File: src/rtl/demorgan_sweep_pkg.sv
// rtl/demorgan_sweep_pkg.sv - shared states and fault-injection encodings for the De Morgan sweep
package demorgan_sweep_pkg;

   typedef enum logic [1:0] {
      ST_IDLE  = 2'd0,
      ST_SWEEP = 2'd1,
      ST_FLUSH = 2'd2,
      ST_DONE  = 2'd3
   } state_t;

   localparam logic [1:0] FAULT_NONE = 2'd0;
   localparam logic [1:0] FAULT_LAW1 = 2'd1;
   localparam logic [1:0] FAULT_LAW2 = 2'd2;
   localparam logic [1:0] FAULT_BOTH = 2'd3;

endpackage

File: src/rtl/demorgan_slice.sv
// rtl/demorgan_slice.sv - combinational evaluation of both De Morgan laws for one operand pair
module demorgan_slice
   import demorgan_sweep_pkg::*;
#(
   parameter int WIDTH = 4
) (
   input  logic [WIDTH-1:0] i_a,
   input  logic [WIDTH-1:0] i_b,
   input  logic [1:0]       i_fault,
   output logic [WIDTH-1:0] o_l1a,
   output logic [WIDTH-1:0] o_l1b,
   output logic [WIDTH-1:0] o_l2a,
   output logic [WIDTH-1:0] o_l2b
);

   logic w_inj1;
   logic w_inj2;

   assign w_inj1 = (i_fault == FAULT_LAW1) || (i_fault == FAULT_BOTH);
   assign w_inj2 = (i_fault == FAULT_LAW2) || (i_fault == FAULT_BOTH);

   // Injected faults flip only bit 0 of the expanded (right-hand) form of each law.
   assign o_l1a = ~(i_a & i_b);
   assign o_l1b = (~i_a | ~i_b) ^ WIDTH'(w_inj1);
   assign o_l2a = ~(i_a | i_b);
   assign o_l2b = (~i_a & ~i_b) ^ WIDTH'(w_inj2);

endmodule

File: src/rtl/demorgan_sweep.sv
// rtl/demorgan_sweep.sv - exhaustive operand sweep counting De Morgan law mismatches
module demorgan_sweep
   import demorgan_sweep_pkg::*;
#(
   parameter int WIDTH = 4
) (
   input  logic                 clk,
   input  logic                 reset,
   input  logic                 start,
   input  logic [1:0]           fault_inj,
   output logic                 busy,
   output logic                 done,
   output logic                 pass,
   output logic [WIDTH-1:0]     a_cur,
   output logic [WIDTH-1:0]     b_cur,
   output logic [2*WIDTH+1:0]   err_count
);

   localparam int VW = 2 * WIDTH;
   localparam int EW = 2 * WIDTH + 2;

   state_t           r_state;
   state_t           w_state_nxt;
   logic [VW-1:0]    r_vec;
   logic [EW-1:0]    r_err;
   logic [1:0]       r_fault;
   logic             r_m1;
   logic             r_m2;

   logic             w_last;
   logic             w_accept;
   logic             w_m1;
   logic             w_m2;
   logic [WIDTH-1:0] w_l1a;
   logic [WIDTH-1:0] w_l1b;
   logic [WIDTH-1:0] w_l2a;
   logic [WIDTH-1:0] w_l2b;

   demorgan_slice #(.WIDTH(WIDTH)) u_slice (
      .i_a     (r_vec[VW-1:WIDTH]),
      .i_b     (r_vec[WIDTH-1:0]),
      .i_fault (r_fault),
      .o_l1a   (w_l1a),
      .o_l1b   (w_l1b),
      .o_l2a   (w_l2a),
      .o_l2b   (w_l2b)
   );

   assign w_m1     = (w_l1a != w_l1b);
   assign w_m2     = (w_l2a != w_l2b);
   assign w_last   = &r_vec;
   assign w_accept = start && ((r_state == ST_IDLE) || (r_state == ST_DONE));

   always_comb begin
      w_state_nxt = r_state;
      case (r_state)
         ST_IDLE:  if (start) w_state_nxt = ST_SWEEP;
         ST_SWEEP: if (w_last) w_state_nxt = ST_FLUSH;
         ST_FLUSH: w_state_nxt = ST_DONE;
         ST_DONE:  if (start) w_state_nxt = ST_SWEEP;
         default:  w_state_nxt = ST_IDLE;
      endcase
   end

   always_ff @(posedge clk) begin
      if (reset) begin
         r_state <= ST_IDLE;
         r_vec   <= '0;
         r_err   <= '0;
         r_fault <= FAULT_NONE;
         r_m1    <= 1'b0;
         r_m2    <= 1'b0;
      end else begin
         r_state <= w_state_nxt;
         if (w_accept) begin
            r_vec   <= '0;
            r_err   <= '0;
            r_fault <= fault_inj;
            r_m1    <= 1'b0;
            r_m2    <= 1'b0;
         end else begin
            if ((r_state == ST_SWEEP) && !w_last)
               r_vec <= r_vec + VW'(1);
            // Flags lag the vector by one cycle; FLUSH drains the last one into the count.
            r_err <= r_err + EW'(r_m1) + EW'(r_m2);
            r_m1  <= (r_state == ST_SWEEP) && w_m1;
            r_m2  <= (r_state == ST_SWEEP) && w_m2;
         end
      end
   end

   assign busy      = (r_state == ST_SWEEP) || (r_state == ST_FLUSH);
   assign done      = (r_state == ST_DONE);
   assign pass      = (r_state == ST_DONE) && (r_err == '0);
   assign a_cur     = r_vec[VW-1:WIDTH];
   assign b_cur     = r_vec[WIDTH-1:0];
   assign err_count = r_err;

endmodule

File: config.mk
export PLATFORM = ihp-sg13g2
export DESIGN_NAME = demorgan_sweep
export DESIGN_NICKNAME = d
export VERILOG_FILES = /design/src/rtl/demorgan_sweep_pkg.sv /design/src/rtl/demorgan_slice.sv /design/src/rtl/demorgan_sweep.sv
export SDC_FILE = /design/constraint.sdc
export NUM_CORES = 1
export LEC_CHECK = 0
export BUFFER_PORTS_ARGS = -buffer_cell sg13g2_buf_1
export CAP_MARGIN = 15
export CORE_ASPECT_RATIO = 0.6
export CORE_UTILIZATION = 28
export DETAILED_ROUTE_END_ITERATION = 10
export GPL_TIMING_DRIVEN = 0
export PLACE_DENSITY = 0.43
export SKIP_LAST_GASP = 1
export SLEW_MARGIN = 20
export SYNTH_ARGS = -nofsm -noshare
export SYNTH_HDL_FRONTEND = slang
export SYNTH_SLANG_ARGS = --single-unit
File: constraint.sdc
create_clock -name clk -period 1.67 [get_ports clk]
set_input_delay 0 -clock clk [delete_from_list [all_inputs] [get_ports clk]]
set_output_delay 0 -clock clk [all_outputs]
set_load 0.1 [all_outputs]
==> impl_metrics.toml, run 1 <==
[cts]
cts_tree = "built"
cts.path.max_buffers = 2
cts_buffers = 5
cts.clk_slew.worst_paths_ns = 0.05
ctsResizeCount = 0
cts_root_buf = "buf_4"
clock_latency_ns = 0.19
cts_sinks = 24
htreeDepth = 2

[routing]
first_pass_iters = 4
dr.first_iter.drc_count = 33
vias = 1035
drtAntennaViolNets = 0
wl_per_cell_um = 22.1
drc = 0
vias_per_cell = 5.56
wl_mm = 4.12

[placement]
dp.cells = 178
place.port_buffers = 25
dp_slack_ns = 0.222
gp_congestion = 0.498
hpwlAfterDp_mm = 3.24

[die]
die_w_um = 150
start_util_pct = 30.2
die_h_um = 104
rows = 17
io_pins = 26
die_area_um2 = 15600
core_um2 = 7340
taps = 0

[yosys]
syn_area_per_cell_um2 = 17.3
synthesis.area_um2 = 2210
syn_inst = 128
ys_seq_area_share_pct = 53.1
synthMuxAreaShare_pct = 1.72
yosys.area_share.xor_xnor_pct = 3.28
synth-simple-area-share_pct = 25.0
synth_compound_area_share_pct = 12.7
ys_dominant_reg_cell = "dfrbpq_1"
synth_comb_area_leader = "simple AND/OR/NAND/NOR gates"
ys_top_cells_by_area = "dfrbpq_1 (53%), a21oi_1 (6.6%), nand4_1 (3.4%)"
synthDominantCellAreaShare_pct = 53.1
yosys_warnings = 1
yosys.area.top_type = "dfrbpq_1"
synth_cell_type_count = 31
synth-seq-cells = 24

[final_layout]
area_delta_synth_final_pct = 21.9
antenna_cells = 0
drive_gt1_share_pct = 5.91
post_layout_nonfiller_instances = 186
fin_nets = 193

[global_routing]
grt_usage_pct = 3.89
grt_max_degree = 9
grt_overflow = 0
antenna_found_initial = 0
grt_pass1_vias = 1088
grt_pass1_wl_mm = 6.66

[setup_path]
timing.rr.end = "err_count[0]"
crit_start = "r_state[1]"
crit_chain = "xnor2_1 -> nand2_1 -> nand2b_1 -> buf_4 -> buf_1 -> buf_8 -> buf_1 -> nor2_1"
worstSetupStartpointType = "register"
cp_common_cell = "buf_1"
path_class = "register to register"
cpMaxStageDelayCell = "dfrbpq_1"
cp_data_required_time_ns = 1.74
r2r_cells = 8
worstPathMaxFanout = 8
crit_path_end = "err_count[0]"
crit_family = "buffers and inverters"
arrival_ns = 1.50
r2r-start = "r_state[1]"
r2r_setup_slack_ns = 0.24
critPathMaxStageDelay_ns = 0.26
crit_cells = 8
crit_path_end_kind = "register"
critPathBufInv = 4

[status]
outcome = "completed"

[power_and_ir_drop]
p_sw_uw = 170
intPower_uw = 913
fin_total_pwr_mw = 1.08
pwr-share-comb_pct = 5.3
vdd_drop_max_mv = 3.32
swShare_pct = 15.7
p_seq_share_pct = 72.7
cellPowerDensity_nw_per_um2 = 402
leakage_nw = 296
clkPwrFrac_pct = 22.0

[sta]
worst_clock_skew_ns = 0.000742
maxSlewHeadroom_pct = 82.9
setup_violations = 0
post-route-min-period_ns = 1.43
min_period_over_period_pct = 85.5
setup_ws_ns = 0.242
fmax_mhz = 700
drv_slew = 0
worst_pin_slew_ns = 0.428
finalHoldViolations = 0
fin_tns_setup_ns = 0
drv_fanout = 0
rsz0062_at_grt = "false"
timing.hold.ws_ns = 0.000383

[hold_path]
min_path_type = "primary input to register"

[flow_run]
drv_cap = 0
-- layout by cell type (no fill, tap or decap), types with 2 or more instances in the layout --
| cell | synthesis | routed |
|---|---|---|
| dlygate4sd3_1 | 0 | 3 |
| nor2b_1 | 2 | 2 |
| a21o_1 | 3 | 3 |
| nand4_1 | 7 | 7 |
| or3_1 | 2 | 2 |
| buf_1 | 0 | 27 |
| nand3_1 | 4 | 4 |
| dfrbpq_1 | 24 | 24 |
| nand3b_1 | 5 | 5 |
| nand2_1 | 9 | 9 |
| and2_1 | 7 | 7 |
| nor4_1 | 2 | 2 |
| tiehi | 1 | 24 |
| a21oi_1 | 16 | 16 |
| and4_1 | 2 | 2 |
| inv_1 | 7 | 7 |
| o21ai_1 | 8 | 8 |
| nor2_1 | 8 | 8 |
| buf_4 | 1 | 6 |
| nor3_1 | 4 | 4 |
| xnor2_1 | 4 | 4 |
-- routing by layer --
| layer | GRT usage [%] | wire [um] |
|---|---|---|
| Metal3 | 7.58 | 2220 |
| Metal4 | 0 | 10 |
| Metal5 | 0 | 0 |
| Metal2 | 7.95 | 1890 |
-- how the worst min path moves through the flow --
stage / start / cells past startpoint / end / slack [ns]
after global placement: fault_inj[0] / 3 / r_fault[0] / 0.18
after detailed placement: fault_inj[0] / 3 / r_fault[0] / 0.18
final: reset / 2 / r_fault[0] / 0.0004
after global routing: reset / 2 / r_state[1] / 0.02
after CTS: reset / 2 / r_fault[0] / 0.002
after floorplan: reset / 1 / r_fault[0] / 0.05
-- logic make-up after synthesis --
kind of cell / Yosys count
flops: 24
mux: 2
compound gates: 29
xor+xnor: 5
simple gates: 57
other cells: 1
buf+inv: 10
-- state kept, by name (all words and copies together) (netlist names) --
| register | cells |
|---|---|
| r_m1 | 1 |
| r_vec | 8 |
| err_count | 10 |
| r_fault | 2 |
| r_state | 2 |
| r_m2 | 1 |
-- Yosys cell counts (all sizes together), types with 2 or more instances --
cell / instances
nor4: 2
a21oi: 16
or3: 2
inv: 7
nand4: 7
nand2: 9
nand3: 4
xnor2: 4
and2: 7
a21o: 3
nor2b: 3
mux2: 2
buf: 3
nand3b: 5
nor2: 8
dfrbpq: 24
nor3: 4
o21ai: 8
and4: 3
-- layout make-up --
class	count	area, um2
clock buffers	5	72.6
inverters	7	38.1
tie cells	24	174
multi-input cells	93	945
flip-flops and latches	24	1180
plain buffers	3	47.2
repair buffers	30	245
fillers	485	4640
-- per-stage QoR --
| step | area, um2 | utilization (%) |
|---|---|---|
| floorplan | 2380 | - |
| CTS | 2700 | 36.8 |
| global route | 2700 | 36.8 |
| detailed placement | 2580 | 35.1 |
| finish | 2700 | 36.8 |
| global placement | 2560 | 34.9 |
-- power by group through the flow --
stage	sequential [mW]	clock, mW	combinational, mW
6_report	0.788	0.239	0.0573
5_1_grt	0.787	0.271	0.0642
4_1_cts	0.787	0.250	0.0581
3_5_place_dp	0.798	0	0.0537
3_3_place_gp	0.798	0	0.0518
2_1_floorplan	0.806	0	0.0320
-- timing repair --
action | 4_1_cts | 5_1_grt
endpoints found under the hold margin | 2 | 0
hold buffers | 3 | 0
setup buffers | 0 | 0
(Power assumes the default switching activity.)
==> run 2, diff against run 1 <==
--- a/config.mk
+++ b/config.mk
@@ -7,8 +7,9 @@
 export LEC_CHECK = 0
 export BUFFER_PORTS_ARGS = -buffer_cell sg13g2_buf_1
 export CAP_MARGIN = 15
-export CORE_ASPECT_RATIO = 0.6
+export CORE_ASPECT_RATIO = 1.2
 export CORE_UTILIZATION = 28
+export CTS_CLUSTER_DIAMETER = 60
 export DETAILED_ROUTE_END_ITERATION = 10
 export GPL_TIMING_DRIVEN = 0
 export PLACE_DENSITY = 0.43
==> constraint.sdc (replaced) <==
create_clock -name clk -period 1.8 [get_ports clk]
set_input_delay 0 -clock clk [delete_from_list [all_inputs] [get_ports clk]]
set_output_delay 0 -clock clk [all_outputs]
set_load 0.1 [all_outputs]
==> run 2 against run 1 <==
  * Critical path depth unchanged
  * Sequential share of layout area decreased by 0.52 points
  * Via count decreased by 3.2%
  * Largest power group unchanged
  * Critical endpoint unchanged
  * First-iteration DRC count increased by 55%
  * Non-clock buffer count increased by 2
  * Clock power decreased by 8.8%
  * Flip-flop and latch count unchanged
  * Highest routed layer unchanged
  * Global-route usage increased by 0.066 points
  * Cell count increased by 1.1%
==> impl_metrics.toml, run 2 (synthesis gave the netlist of run 1 again) <==
[cts]
cts_sinks = 24
htreeDepth = 2
cts_root_buf = "buf_4"
cts_setup_buffers = 0
ctsResizeCount = 0
cts_tree = "built"
cts.path.max_buffers = 2
cts.clk_slew.worst_paths_ns = 0.05
clock_latency_ns = 0.19
cts_buffers = 5
ctsHoldBuffers = 5

[power_and_ir_drop]
fin_total_pwr_mw = 1.01
p_seq_share_pct = 72.7
clkPwrFrac_pct = 21.7
vdd_drop_max_mv = 2.05
intPower_uw = 850
pwr-share-comb_pct = 5.6
cellPowerDensity_nw_per_um2 = 368
leakage_nw = 309
swShare_pct = 15.5
p_sw_uw = 156

[setup_path]
critPathBufInv = 4
cp_data_required_time_ns = 1.87
critPathMaxStageDelay_ns = 0.25
crit_family = "buffers and inverters"
crit_chain = "xnor2_1 -> nand2_1 -> nand2b_1 -> buf_4 -> buf_1 -> buf_8 -> buf_1 -> nor2_1"
cpMaxStageDelayCell = "dfrbpq_1"
cp_common_cell = "buf_1"
path_class = "register to register"
arrival_ns = 1.49
crit_path_end_kind = "register"
worstPathMaxFanout = 8
worstSetupStartpointType = "register"

[sta]
drv_fanout = 0
worst_clock_skew_ns = 0.00731
worst_pin_slew_ns = 0.424
fmax_mhz = 703
post-route-min-period_ns = 1.42
fin_tns_setup_ns = 0
maxSlewHeadroom_pct = 83.1
rsz0062_at_grt = "false"
timing.hold.ws_ns = 0.120
finalHoldViolations = 0
min_period_over_period_pct = 79.0
drv_slew = 0
setup_violations = 0

[routing]
vias = 1002
drtAntennaViolNets = 0
dr.first_iter.drc_count = 51
wl_per_cell_um = 21.6
drc = 0
vias_per_cell = 5.33
first_pass_iters = 3
wl_mm = 4.07

[die]
die_area_um2 = 15400
rows = 25
start_util_pct = 29.0
core_um2 = 7620
die_h_um = 132
die_w_um = 116
taps = 0
io_pins = 26

[hold_path]
min_path_type = "primary input to register"

[global_routing]
antenna_found_initial = 0
grt_overflow = 0
grt_max_degree = 9
grt_pass1_vias = 1052
grt_pass1_wl_mm = 6.64
grt_usage_pct = 3.95

[final_layout]
fin_nets = 195
layout_commonest_cell = "buf_1"
nFillCells = 523
largest_register_ffs = 10
final_cell_mix = "buf_1 (27), dfrbpq_1 (24), tiehi (24), a21oi_1 (16), nand2_1 (9)"
drive_gt1_share_pct = 5.85
antenna_cells = 0
area_delta_synth_final_pct = 23.4

[placement]
gp_congestion = 0.488
place.port_buffers = 25
hpwlAfterDp_mm = 3.16

[flow_run]
drv_cap = 0

[status]
outcome = "completed"
[run 2: path summary, 6_finish.rpt]
check | end | from | slack (ns) | cells past startpoint
worst max-delay path | err_count[0] | r_state[1] | 0.38 | 8
worst min-delay path | r_state[1] | start | 0.12 | 4
worst max register to register | err_count[0] | r_state[1] | 0.38 | 8
worst min register to register | r_m1 | r_fault[0] | 0.28 | 1
[run 2: power by group through the flow]
stage          clock [mW]  sequential [mW]  combinational (mW)
2_1_floorplan           0            0.748              0.0297
3_3_place_gp            0            0.741              0.0484
3_5_place_dp            0            0.741              0.0497
4_1_cts             0.229            0.731              0.0564
5_1_grt             0.247            0.731              0.0618
6_report            0.218            0.731              0.0561
[run 2: cell type report]
| class | count | area, um2 | share of cell area, % |
|---|---|---|---|
| Tie cell | 24 | 174 | 6.38 |
| Timing Repair Buffer | 32 | 278 | 10.2 |
| Clock buffer | 5 | 72.6 | 2.66 |
| Inverter | 7 | 38.1 | 1.40 |
| Sequential cell | 24 | 1180 | 43.1 |
| Buffer | 3 | 47.2 | 1.73 |
| Multi-Input combinational cell | 93 | 945 | 34.6 |
[run 2: stage by stage]
stage	worst slack (ns)	cell area [um2]	util, %	std cells
floorplan	0.470	2380	-	151
global placement	0.786	2560	33.6	176
detailed placement	0.359	2580	33.8	178
CTS	0.338	2730	35.8	188
global route	0.204	2730	35.8	188
finish	0.378	2730	35.8	188
[run 2: tightest hold or removal path, cell delays in order]
cell and delay (ns):
buf_1 0.10, nand2_1 0.07, a22oi_1 0.08, nor2_1 0.04
[run 2: metal layers]
layer / wire length, um / GRT usage (%)
Metal5: 0 / 0
Metal4: 15 / 0
Metal3: 1700 / 6.03
Metal2: 2350 / 10.4
==> run 3, diff against run 2 <==
--- a/config.mk
+++ b/config.mk
@@ -5,6 +5,7 @@
 export SDC_FILE = /design/constraint.sdc
 export NUM_CORES = 1
 export LEC_CHECK = 0
+export ABC_AREA = 1
 export BUFFER_PORTS_ARGS = -buffer_cell sg13g2_buf_1
 export CAP_MARGIN = 15
 export CORE_ASPECT_RATIO = 1.2
@@ -12,7 +13,7 @@
 export CTS_CLUSTER_DIAMETER = 60
 export DETAILED_ROUTE_END_ITERATION = 10
 export GPL_TIMING_DRIVEN = 0
-export PLACE_DENSITY = 0.43
+export PLACE_DENSITY = 0.45
 export SKIP_LAST_GASP = 1
 export SLEW_MARGIN = 20
 export SYNTH_ARGS = -nofsm -noshare
==> constraint.sdc (replaced) <==
create_clock -name clk -period 1.3 [get_ports clk]
set_input_delay 0 -clock clk [delete_from_list [all_inputs] [get_ports clk]]
set_output_delay 0 -clock clk [all_outputs]
set_load 0.1 [all_outputs]
==> run 3 against run 2 <==
  * Hold slack got worse by 0.080 ns
  * Via count decreased by 3.5%
  * Register-to-register slack got worse by 0.27 ns
  * Die area decreased by 5.0%
  * Clock power increased by 57%
  * Largest cell class unchanged
  * Largest power group unchanged
==> impl_metrics.toml, run 3 <==
[status]
outcome = "completed"

[routing]
first_pass_iters = 4
wl_mm = 3.78
wl_per_cell_um = 18.9
dr.first_iter.drc_count = 41
vias = 967
drc = 0
drtAntennaViolNets = 0
vias_per_cell = 4.84

[power_and_ir_drop]
vdd_drop_max_mv = 2.99
fin_total_pwr_mw = 1.43
leakage_nw = 277
cellPowerDensity_nw_per_um2 = 536

[global_routing]
grt_usage_pct = 3.86
grt_pass1_vias = 957
grt_pass1_wl_mm = 5.98
grt_overflow = 0
antenna_found_initial = 0
grt_max_degree = 9

[sta]
min_period_over_period_pct = 91.8
setup_violations = 0
drv_slew = 0
rsz0062_at_grt = "false"
fmax_mhz = 838
maxSlewHeadroom_pct = 83.0
worst_pin_slew_ns = 0.427
finalHoldViolations = 0
post-route-min-period_ns = 1.19
worst_clock_skew_ns = 0.00344
drv_fanout = 0

[final_layout]
multi_input_area_um2 = 777
layout_commonest_cell = "buf_1"
area_delta_synth_final_pct = 29.5
ff_latch_area_um2 = 1190
drive_gt1_share_pct = 13.0
final_cell_mix = "buf_1 (36), tiehi (24), nor2_1 (21), inv_1 (19), nor3_1 (19)"
nFillCells = 477
largest_register_ffs = 10
antenna_cells = 0
fin_nets = 204
final_area_um2 = 2670

[setup_path]
cp_common_cell = "nor2_1"
r2r-start = "err_count[0]"
crit_chain = "nor2_2 -> o21ai_1 -> nand4_1 -> nor4_2 -> buf_2 -> and2_1 -> nor2_1 -> nor2_1"
worstSetupStartpointType = "register"
crit_cells = 8
cp_data_required_time_ns = 1.38
arrival_ns = 1.28
critPathMaxStageDelay_ns = 0.21
worstPathMaxFanout = 4
crit_path_end = "err_count[8]"
r2r_cells = 8
cpMaxStageDelayCell = "dfrbpq_2"
critPathBufInv = 1
r2r_setup_slack_ns = 0.11
crit_start = "err_count[0]"
path_class = "register to register"
crit_family = "simple AND/OR/NAND/NOR gates"
crit_path_end_kind = "register"
timing.rr.end = "err_count[8]"

[die]
die_area_um2 = 14600
rows = 24
die_w_um = 113
core_um2 = 7050
io_pins = 26
start_util_pct = 29.2
taps = 0
die_h_um = 129

[cts]
cts_root_buf = "buf_4"
cts_sinks = 24
cts_buffers = 5
cts_tree = "built"
cts.path.max_buffers = 2
htreeDepth = 2
cts.clk_slew.worst_paths_ns = 0.05
clock_latency_ns = 0.20

[yosys]
synth-seq-cells = 24
ys_dominant_reg_cell = "dfrbpq_1"
syn_area_per_cell_um2 = 15.7
synth.most_common_cell = "dfrbpq_1"
synthDominantCellAreaShare_pct = 57.0
yosys.area.top_type = "dfrbpq_1"
ys_top_cells_by_area = "dfrbpq_1 (57%), nor3_1 (8.4%), nor2_1 (8.1%)"
yosys_warnings = 1
ys_seq_area_share_pct = 57.0
synthesis.area_um2 = 2060
synth_common_cells = "dfrbpq_1 (24), nor2_1 (23), inv_1 (20)"
syn_inst = 131
synth_cell_type_count = 22

[placement]
place.port_buffers = 25
place_area_um2 = 2440
gp_congestion = 0.457
hpwlAfterDp_mm = 2.91

[flow_run]
drv_cap = 0

[hold_path]
min_path_type = "primary input to register"
==> run 3: changes by cell type in the layout (fill, tap and decap cells not counted), sizes merged, moves of 3 or more <==
| cell | previous run | this run |
|---|---|---|
| nor2 | 8 | 24 |
| nor3 | 4 | 19 |
| inv | 7 | 20 |
| a21oi | 16 | 4 |
| buf | 35 | 44 |
| and2 | 7 | 1 |
| nand3b | 5 | 0 |
| nand4 | 7 | 3 |
| a21o | 3 | 0 |
| and4 | 3 | 0 |
| nand2b | 1 | 4 |
| nand3 | 4 | 1 |
==> run 3: where the power goes <==
group	total [mW]	internal (mW)	switching [mW]
clock	0.343	0.168	0.174
sequential	1.01	1.01	0.00455
combinational	0.0763	0.0229	0.0534
total	1.43	1.20	0.232
==> run 3: cells by family after synthesis <==
kind of cell / synth area share [%]
simple gates: 30.5
flops: 57.0
buf+inv: 5.63
compound gates: 5.11
xor+xnor: 1.41
other cells: 0.352
==> run 3: layer usage <==
layer   GRT usage [%]  wire length, um  vias up
Metal4              0               24        0
Metal5              0                0        -
Metal2           10.5             2290      401
Metal3           5.57             1470        8
Metal1              -                -      558
==> run 3: worst min path at each step <==
stage               startpoint          to  slack, ns  cells past startpoint
floorplan                reset  r_state[1]       0.05                      1
global placement         reset  r_state[1]       0.16                      2
detailed placement       reset  r_state[1]       0.17                      2
CTS                      start  r_state[0]       0.03                      3
global route             start  r_state[0]       0.03                      3
finish                   start  r_state[0]       0.04                      3
==> run 3: tightest hold or removal path, stage by stage <==
cell and delay, ns:
buf_1 0.06, nor3_1 0.08, nor3_1 0.06
==> run 3: through the flow <==
step | std cells | setup slack, ns | utilization, % | hold WS (ns) | setup TNS (ns)
2_1_floorplan | 154 | -0.0395 | - | 0.0527 | -0.0395
3_3_place_gp | 179 | -0.0453 | 34.4 | 0.155 | -0.240
3_5_place_dp | 181 | -0.125 | 34.6 | 0.168 | -0.924
4_1_cts | 195 | 0.0373 | 37.1 | 0.0284 | 0
5_1_grt | 200 | 0.00554 | 37.8 | 0.0345 | 0
6_report | 200 | 0.106 | 37.8 | 0.0399 | 0
==> run 3: repair_timing <==
| item | 4_1_cts | 5_1_grt |
|---|---|---|
| setup buffers | 3 | 5 |
| gates resized for setup | 3 | 5 |
| pin swaps | 2 | 5 |
| hold buffers | 3 | 0 |
| setup endpoints to repair | 10 | 14 |
| hold endpoints to repair | 4 | 0 |
==> run 3: final cells by class <==
| cell class | instances | area share [%] |
|---|---|---|
| repair buffers | 38 | 11.8 |
| plain buffers | 1 | 0.272 |
| inverters | 20 | 4.15 |
| tie cells | 24 | 6.53 |
| clock buffers | 8 | 3.54 |
| multi-input cells | 85 | 29.1 |
| flip-flops and latches | 24 | 44.7 |
